**src/rtl/boot_watchdog.sv**
```systemverilog
// Saturating run-cycle counter with a combinational timeout against max_cycles.
module boot_watchdog #(
    parameter int CYC_W = 64
) (
    input  logic             clock,
    input  logic             reset,
    input  logic             run,
    input  logic             stop,
    input  logic [CYC_W-1:0] max_cycles,
    output logic [CYC_W-1:0] trace_count,
    output logic             timeout
);

    assign timeout = run && (trace_count >= max_cycles);

    // The final RUN cycle (done or timeout) does not advance the count, so it freezes at the value seen.
    always_ff @(posedge clock or posedge reset) begin
        if (reset) begin
            trace_count <= '0;
        end else if (run && !stop && !timeout && (trace_count != '1)) begin
            trace_count <= trace_count + 1'b1;
        end
    end

endmodule

```
**config.mk**
```make
export PLATFORM = ihp-sg13g2
export DESIGN_NAME = boot_watchdog
export DESIGN_NICKNAME = d
export VERILOG_FILES = /design/src/rtl/boot_watchdog.sv
export SDC_FILE = /design/constraint.sdc
export NUM_CORES = 1
export LEC_CHECK = 0
export ABC_AREA = 1
export BUFFER_PORTS_ARGS = -buffer_cell sg13g2_buf_2
export CORE_MARGIN = 17
export CORE_UTILIZATION = 35
export CTS_BUF_LIST = sg13g2_buf_16
export CTS_CLUSTER_DIAMETER = 80
export DETAILED_ROUTE_END_ITERATION = 7
export PLACE_DENSITY = 0.52
export SYNTH_ARGS = -nofsm -noshare
export SYNTH_HDL_FRONTEND = slang
export SYNTH_SLANG_ARGS = --single-unit
```
**constraint.sdc**
```tcl
create_clock -name clock -period 4.1 [get_ports clock]
set_input_delay 0.205 -clock clock [delete_from_list [all_inputs] [get_ports clock]]
set_output_delay 0.205 -clock clock [all_outputs]
set_load 0.01 [all_outputs]
```
==> results_dict.tcl, run 1 <==
set metrics [dict create \
    pwr_density_cell_nw_per_um2 163.1 \
    r2r_cells 15 \
    hp-class "reg2reg" \
    fin_crit_sh_pct 66.74 \
    cts_tree "built" \
    crit_end "trace_count[11]" \
    syn-num-nets 848 \
    dieArea_um2 39630 \
    clk_pin_slew_worst_paths_ps 20 \
    n_antenna_cell 0 \
    drv_fanout 1 \
    nWellTaps 0 \
    p_sw_share_pct 17.40 \
    critical-path-top-delay-family "simple AND/OR/NAND/NOR gates" \
    slew_violations 0 \
    root_buffer "buf_16" \
    via_per_inst 5.719 \
    yosys_warnings 1 \
    cpPeakStageDelay_ps 290 \
    p_seq_share_pct 48.2 \
    gr-total-overflow 0 \
    fill_cells 1803 \
    syn_area_per_cell_um2 12.23 \
    largestRegisters "trace_count (64)" \
    netlist_instances 780 \
    finalHoldViolations 0 \
    clock_sink_count 64 \
    cp_data_required_time_ps 4190 \
    core-area_um2 26760 \
    dp_hpwl_mm 18.09 \
    rr_endpoint "trace_count[11]" \
    largest_register_ffs 64 \
    track_usage_pct 7.751 \
    holdBufCountCts 0 \
    hold_depth 2 \
    dpl_worst_slack_ps 1303 \
    min-delay-start "trace_count[19]" \
    leakagePower_nw 995.5 \
    antenna_found_initial 0 \
    worstPathArrival_ps 2830 \
    fp.dieW_um 199.1 \
    first_pass_iters 4 \
    violations "fanout limit" \
    critPathLaunch "trace_count[47]" \
    p_clk_share_pct 44.9 \
    cap_violations 0 \
    slew_headroom_pct 84.87 \
    max_freq_mhz 365.5 \
    cts_buffers 17 \
    synth_commonest_cells "nand2_1 (206), inv_1 (116), nand4_1 (72), dfrbpq_1 (64), xnor2_1 (52)" \
    grt_pass1_vias 5583 \
    status "complete, but fails checks" \
    rows 43 \
    area_delta_synth_final_pct 18.61 \
    pin_count 133 \
    rsz0062_at_grt "no" \
    place_congestion 0.5086 \
    top_register "trace_count" \
    critPathSlowestCell "nand2_1" \
    skew_ps 5.065 \
    finalSetupTns_ps 0 \
    p_int_mw 1.523 \
    whs_ps 315.2 \
    drc_errors 0 \
    crit_fanout 8 \
    synth.area.top_cells "dfrbpq_1 (33%), nand2_1 (16%), nand4_1 (8.2%), xnor2_1 (7.9%), inv_1 (6.6%)" \
    chipHeight_um 199.1 \
    drive_gt1_share_pct 17.74 \
    p_comb_share_pct 6.9 \
    cp_num_cells 15 \
    setup_ws_ps 1364 \
    grt_max_degree 17 \
    ys_seq_area_share_pct 32.88 \
    start_util_pct 35.64 \
    cp.buffers_inverters 5 \
    critical_path.cell_chain "inv_1 > nand2_1 > nand4_1 > nand3b_1 > nor2_1 > nand4_1 > nor3_1 > nand2_1 > nand3_1 > buf_1 > buf_1 > buf_1 > buf_1 > nand2_1 > nand2_1" \
    cp-end-kind "flip-flop" \
    drtIter0Drc 298 \
    port-buffer-count 132 \
    cts_resized 0 \
    synth_most_common_cell "nand2_1" \
    finalNetCount 1000 \
    setup_viol 0 \
    r2r_slack_ps 1360 \
    synth.cell_area_um2 9536 \
    ant_nets 0 \
    fin_crit_ps 2736 \
    post_drt_wl_per_cell_um 24.25 \
    postCtsSetupBuffers 0 \
    vias 5319 \
    worstSkewPairLatency_ps 210 \
    ys_ff_latch 64 \
    cts-htree-levels 4 \
    drt_wl_total_mm 22.55 \
    vdd_ir_drop_max_mv 7.556 \
    critPathKind "reg2reg" \
    postSynth.topFlopCell "dfrbpq_1" \
    p_switching_mw 0.3211 \
    yosys.area.top_type "dfrbpq_1" \
    r2r-start "trace_count[47]" \
    clockBufferDepth 2 \
    startpoint_type "flip-flop" \
    synth_top_area_share_pct 32.88 \
    ys_types 32 \
    grt_pass1_wl_mm 35.85 \
    worst_pin_slew_ps 379.3 \
]
-- cells by family after synthesis --
kind of cell           synth area share, %
flip-flops                           32.88
AO/OA/AOI/OAI                        7.997
XOR/XNOR                             8.981
buffers and inverters                12.24
AND/OR/NAND/NOR                      37.90
-- worst min path at each step --
| stage | end | slack (ps) |
|---|---|---|
| 2_1_floorplan | trace_count[63] | 310 |
| 3_3_place_gp | trace_count[19] | 310 |
| 3_5_place_dp | trace_count[29] | 310 |
| 4_1_cts | trace_count[29] | 320 |
| 5_1_grt | trace_count[19] | 340 |
| 6_report | trace_count[19] | 320 |
-- placed cells by master, fill, tap and decap left out --
master and instances:
nor3_2 6, nor3_1 20, buf_2 132, nand2b_1 16, nand3b_1 6, nor4_1 11, a21oi_1 15, or2_2 1
o21ai_1 18, nand2_2 3, nand2b_2 2, a22oi_1 34, nand4_1 72, xor2_1 7, and2_1 1, inv_2 1
buf_16 17, nor2b_1 9, a221oi_1 3, buf_1 46, inv_1 116, nor2_2 3, xnor2_1 52, nand2_1 206
nor2_1 44, nand3_1 19, and3_1 1, and4_1 1, a21o_1 4, dfrbpq_1 64
-- routing by layer --
metal	GRT usage (%)	wire, um
Metal4	0	287
Metal3	13.13	10480
Metal2	18.40	11790
Metal5	0	0
-- metrics by stage --
| step | power [mW] | util, % | cells | instance area (um2) |
|---|---|---|---|---|
| final | 1.845 | 42.27 | 930 | 11310 |
| after floorplan | 0.9734 | - | 780 | 9536 |
| after detailed placement | 1.024 | 39.39 | 913 | 10540 |
| after global placement | 1.024 | 39.39 | 913 | 10540 |
| after global routing | 1.905 | 42.27 | 930 | 11310 |
| after CTS | 1.859 | 42.27 | 930 | 11310 |
-- power by group through the flow --
stage / clock network (mW) / registers (mW) / logic (mW)
finish: 0.829 / 0.889 / 0.127
global route: 0.870 / 0.891 / 0.144
CTS: 0.841 / 0.889 / 0.128
detailed placement: 0 / 0.896 / 0.128
global placement: 0 / 0.896 / 0.128
floorplan: 0 / 0.892 / 0.0811
-- final cells by class --
cell class,count,area (um2),share of cell area (%)
timing repair buffer,178,1531,13.54
clock buffer,17,771.1,6.817
inverter,117,638.7,5.646
sequential,64,3135,27.72
multi-input combinational,554,5235,46.28
-- worst min-delay path: stages, from the launching register on --
cell and delay [ps]:
dfrbpq_1 190, nand2_1 50, nand2_1 40
(Power assumes the default switching activity.)
==> inputs of run 2 (changes only) <==
PLACE_DENSITY = 0.54   (was 0.52)
clock period = 2.5 ns   (was 4.1 ns; I/O delays follow)
==> run 2 against run 1 <==
Against the previous run:
- the run still ends with fanout limit unresolved
- global-route usage hardly changed
- final area is 1.3% higher
- routed wire length increased by 0.47%
- register-to-register slack worse by 1000 ps
- via count up 1.3%
- critical endpoint is now trace_count[61]
- highest routed layer unchanged
- non-clock buffer count is 15 higher
==> results_dict.tcl, run 2 (synthesized netlist as in run 1, its figures left out) <==
set metrics [dict create \
    status "complete, but fails checks" \
    violations "fanout limit" \
    place_congestion 0.5093 \
    drt_wl_total_mm 22.66 \
    rows 43 \
    grt_pass1_vias 5632 \
    grt_max_degree 17 \
    max_freq_mhz 464.1 \
    dp_hpwl_mm 18.38 \
    metal4WireLength_um 143 \
    port-buffer-count 132 \
    vdd_ir_drop_max_mv 5.789 \
    fin_crit_sh_pct 86.18 \
    vias 5390 \
    crit_fanout 7 \
    rsz0062_at_grt "no" \
    slew_headroom_pct 86.09 \
    finalSetupTns_ps 0 \
    drc_errors 0 \
    drtIter0Drc 219 \
    fill_cells 1748 \
    ant_nets 0 \
    chipHeight_um 199.1 \
    track_usage_pct 7.714 \
    cts-htree-levels 4 \
    area_delta_synth_final_pct 20.13 \
    worstSkewPairLatency_ps 210 \
    gr-total-overflow 0 \
    drv_fanout 1 \
    worstPathArrival_ps 2250 \
    fin_crit_ps 2155 \
    largestRegisters "trace_count (64)" \
    n_antenna_cell 0 \
    final_cell_area_um2 11460 \
    nWellTaps 0 \
    cap_violations 0 \
    final_cell_mix "nand2_1 (206), buf_2 (133), inv_1 (116)" \
    whs_ps 237.4 \
    startpoint_type "flip-flop" \
    largest_register_ffs 64 \
    cts_tree "built" \
    skew_ps 4.897 \
    clk_pin_slew_worst_paths_ps 20 \
    post_drt_wl_per_cell_um 23.98 \
    setup_viol 0 \
    placement.cell_area_um2 10630 \
    finalNetCount 1015 \
    grt_pass1_wl_mm 35.60 \
    start_util_pct 35.64 \
    root_buffer "buf_16" \
    worst_pin_slew_ps 348.7 \
    via_per_inst 5.704 \
    hp-class "in2reg" \
    wl_metal2_mm 11.59 \
    final_cells 945 \
    total_power_mw 3.021 \
    layout_commonest_cell "nand2_1" \
    clockBufferDepth 2 \
    cp-end-kind "flip-flop" \
    cts_buffers 17 \
    finalHoldViolations 0 \
    core-area_um2 26760 \
    top_register "trace_count" \
    slew_violations 0 \
    drive_gt1_share_pct 17.99 \
    pin_count 133 \
    dieArea_um2 39630 \
    wl_metal3_mm 10.93 \
    critPathKind "reg2reg" \
    antenna_found_initial 0 \
    holdBufCountCts 0 \
    fp.dieW_um 199.1 \
    leakagePower_nw 997.3 \
    pwr_density_cell_nw_per_um2 263.7 \
    first_pass_iters 4 \
    clock_sink_count 64 \
    cp_data_required_time_ps 2590 \
    place_inst 924 \
]
run 2: changes by cell type in the layout (fill, tap and decap cells not counted):
| cell | previous run | this run |
|---|---|---|
| buf_1 | 46 | 57 |
| buf_8 | 0 | 1 |
| buf_2 | 132 | 133 |
| nor2_2 | 3 | 4 |
| buf_4 | 0 | 2 |
| nor2_1 | 44 | 43 |
run 2: cell type report:
cell class | count | area (um2) | area share (%)
multi-input combinational | 554 | 5238 | 45.72
sequential | 64 | 3135 | 27.37
timing repair buffer | 193 | 1673 | 14.60
clock buffer | 17 | 771.1 | 6.731
inverter | 117 | 638.7 | 5.575
run 2: per-layer routing:
| layer | up-vias | share of wire (%) | GRT usage [%] |
|---|---|---|---|
| Metal1 | 2928 | - | - |
| Metal2 | 2413 | 51 | 17.64 |
| Metal3 | 49 | 48 | 13.59 |
| Metal4 | 0 | 0.63 | 0 |
| Metal5 | - | 0 | 0 |
run 2: worst max-delay path: stages, from the launching register on:
cell and delay, ps:
dfrbpq_1 230, nand2_2 90, inv_2 40, nand3_1 120
nor2_2 150, nand2b_2 100, nor3_2 160, nand3_1 200
nor3_2 150, buf_8 110, nand2b_2 90, nor2_2 130
nand2_2 100, nor3_2 90, xnor2_1 100, nand4_1 120
nand2_1 50
run 2: worst paths after layout:
check,startpoint,endpoint,slack [ps],depth (start not counted)
worst min register to register,trace_count[36],trace_count[36],310,2
max in group asynchronous,reset,trace_count[23],1650,4
min in group asynchronous,reset,trace_count[2],280,2
worst max-delay path,trace_count[1],trace_count[61],350,16
worst max register to register,trace_count[1],trace_count[61],350,16
worst min-delay path,stop,trace_count[13],240,4
run 2: per-stage QoR:
stage                     worst slack (ps)  util (%)
after detailed placement             174.6     39.72
after CTS                            168.2     42.60
final                                345.5     42.81
after global routing                 116.3     42.81
after floorplan                      560.6         -
after global placement               207.6     39.72
run 2: repair_timing:
item	in CTS	in global routing
endpoints found under the setup margin	0	54
setup buffers	0	4
resized for setup	0	1
run 2: power breakdown:
group / internal, mW / switching, mW
Clock: 0.978 / 0.375
Combinational: 0.0957 / 0.118
Sequential: 1.43 / 0.0274
==> inputs of run 3 (changes only) <==
CORE_UTILIZATION = 51   (was 35)
PLACE_DENSITY = 0.76   (was 0.54)
==> run 3 against run 2 <==
Against the previous run:
- the flow still finishes with violations (fanout limit)
- clock power about the same
- fmax down 6.3%
- register-to-register slack worse by 140 ps
- routed wire length down 7.2%
- critical path depth down 1
- worst hold slack worse by 23 ps
- largest power group unchanged
- setup slack worse by 140 ps
- count of clock-buffer cells in the layout unchanged
- first-iteration DRC count up 41%
- die area down 26%
- sequential power about the same
- via count up 2.6%
==> results_dict.tcl, run 3 (synthesized netlist as in run 1, its figures left out) <==
set metrics [dict create \
    status "complete, but fails checks" \
    violations "fanout limit" \
    rows 35 \
    worstPathArrival_ps 2390 \
    cts_tree "built" \
    p_seq_share_pct 48.2 \
    r2r_cells 15 \
    top_layer "Metal5" \
    rsz0062_at_grt "no" \
    place_inst 924 \
    fp.dieW_um 170.7 \
    track_usage_pct 9.744 \
    drt_wl_total_mm 21.02 \
    port-buffer-count 132 \
    fin_crit_ps 2299 \
    top_register "trace_count" \
    core-area_um2 18040 \
    r2r-start "trace_count[1]" \
    n_antenna_cell 0 \
    dieArea_um2 29150 \
    nWellTaps 0 \
    p_sw_share_pct 17.30 \
    clock_sink_count 64 \
    gr-total-overflow 0 \
    grt_max_degree 17 \
    via_per_inst 5.857 \
    min-delay-start "stop" \
    whs_ps 214.8 \
    clockBufferDepth 2 \
    start_util_pct 52.88 \
    final_cell_mix "nand2_1 (206), buf_2 (136), inv_1 (116)" \
    chipHeight_um 170.7 \
    crit_fanout 8 \
    max_freq_mhz 435.0 \
    drive_gt1_share_pct 17.90 \
    p_clk_share_pct 45.0 \
    hp-class "in2reg" \
    wl_metal2_mm 11.49 \
    cap_violations 0 \
    metal4WireLength_um 670 \
    ant_nets 0 \
    drv_fanout 1 \
    hold_path_end "trace_count[2]" \
    first_pass_iters 5 \
    vias 5529 \
    hold_depth 4 \
    worst_pin_slew_ps 356.5 \
    root_buffer "buf_16" \
    place_congestion 0.5258 \
    cp_data_required_time_ps 2590 \
    p_comb_share_pct 6.9 \
    largest_register_ffs 64 \
    clk_pin_slew_worst_paths_ps 20 \
    finalSetupTns_ps 0 \
    total_power_mw 3.022 \
    largestRegisters "trace_count (64)" \
    finalNetCount 1014 \
    pwr_density_cell_nw_per_um2 264.7 \
    skew_ps 13.68 \
    cts_buffers 17 \
    post_drt_wl_per_cell_um 22.26 \
    rr_endpoint "trace_count[61]" \
    r2r_slack_ps 200 \
    setup_viol 0 \
    dp_hpwl_mm 16.58 \
    critPathKind "reg2reg" \
    finalHoldViolations 0 \
    cts_resized 0 \
    grt_pass1_wl_mm 33.29 \
    p_int_mw 2.499 \
    slew_headroom_pct 85.78 \
    p_switching_mw 0.5229 \
    final_core_util_pct 63.32 \
    drc_errors 0 \
    pin_count 133 \
    cp-end-kind "flip-flop" \
    layout_commonest_cell "nand2_1" \
    slew_violations 0 \
    final_cells 944 \
    vdd_ir_drop_max_mv 3.224 \
    cts-htree-levels 4 \
    drtIter0Drc 308 \
    worstSkewPairLatency_ps 220 \
    wl_metal3_mm 8.852 \
    startpoint_type "flip-flop" \
    leakagePower_nw 470.8 \
    antenna_found_initial 0 \
    grt_pass1_vias 5395 \
    area_delta_synth_final_pct 19.75 \
    fin_crit_sh_pct 91.95 \
]
[run 3: cell types whose count changed in the layout (fill, tap and decap cells not counted)]
cell | before | now
buf_1 | 57 | 56
buf_2 | 133 | 136
buf_4 | 2 | 0
buf_8 | 1 | 0
nor2_1 | 43 | 44
nor2_2 | 4 | 3
[run 3: final cells by class]
| type | instances | area [um2] |
|---|---|---|
| Clock buffer | 17 | 771.1 |
| Fill cell | 1007 | 6615 |
| Sequential cell | 64 | 3135 |
| Inverter | 117 | 638.7 |
| Multi-Input combinational cell | 554 | 5235 |
| Timing Repair Buffer | 192 | 1640 |
[run 3: worst max-delay path by stage]
stage	slack [ps]	cells past startpoint	start	endpoint
2_1_floorplan	560	14	trace_count[1]	trace_count[46]
3_3_place_gp	390	15	trace_count[1]	trace_count[61]
3_5_place_dp	210	14	trace_count[1]	trace_count[46]
4_1_cts	180	14	trace_count[1]	trace_count[46]
5_1_grt	10	14	trace_count[1]	trace_count[58]
6_report	200	15	trace_count[1]	trace_count[61]
[run 3: stage by stage]
step / instance area [um2] / setup WS (ps)
floorplan: 9536 / 560.6
global placement: 10630 / 388.2
detailed placement: 10630 / 214.1
CTS: 11400 / 181.6
global route: 11420 / 14.47
finish: 11420 / 201.3
[run 3: routing by layer]
layer   global-route usage, %  vias up
Metal1                      -     2934
Metal2                  25.15     2460
Metal3                  14.90      133
Metal4                0.06232        2
Metal5                      0        -
[run 3: power by group through the flow]
stage          combinational, mW  clock, mW  sequential, mW
2_1_floorplan              0.133          0            1.46
3_3_place_gp               0.205          0            1.47
3_5_place_dp               0.206          0            1.47
4_1_cts                    0.208       1.36            1.46
5_1_grt                    0.231       1.41            1.46
6_report                   0.207       1.36            1.46
[run 3: what timing repair did]
action                                  4_1_cts  5_1_grt
endpoints found under the setup margin        0        1
setup buffers                                 0        3
hold buffers                                  0        0
[run 3: worst max-delay path, cell delays in order (launching register included)]
cell,delay [ps]
dfrbpq_1,230
nand2_2,90
inv_2,40
nand3_1,130
nor2_2,160
nand2b_2,110
nor3_2,180
nand3_1,170
nor3_2,290
nand2b_2,160
nor2_2,120
nand2_2,100
nor3_2,90
xnor2_1,110
nand4_1,130
nand2_1,60
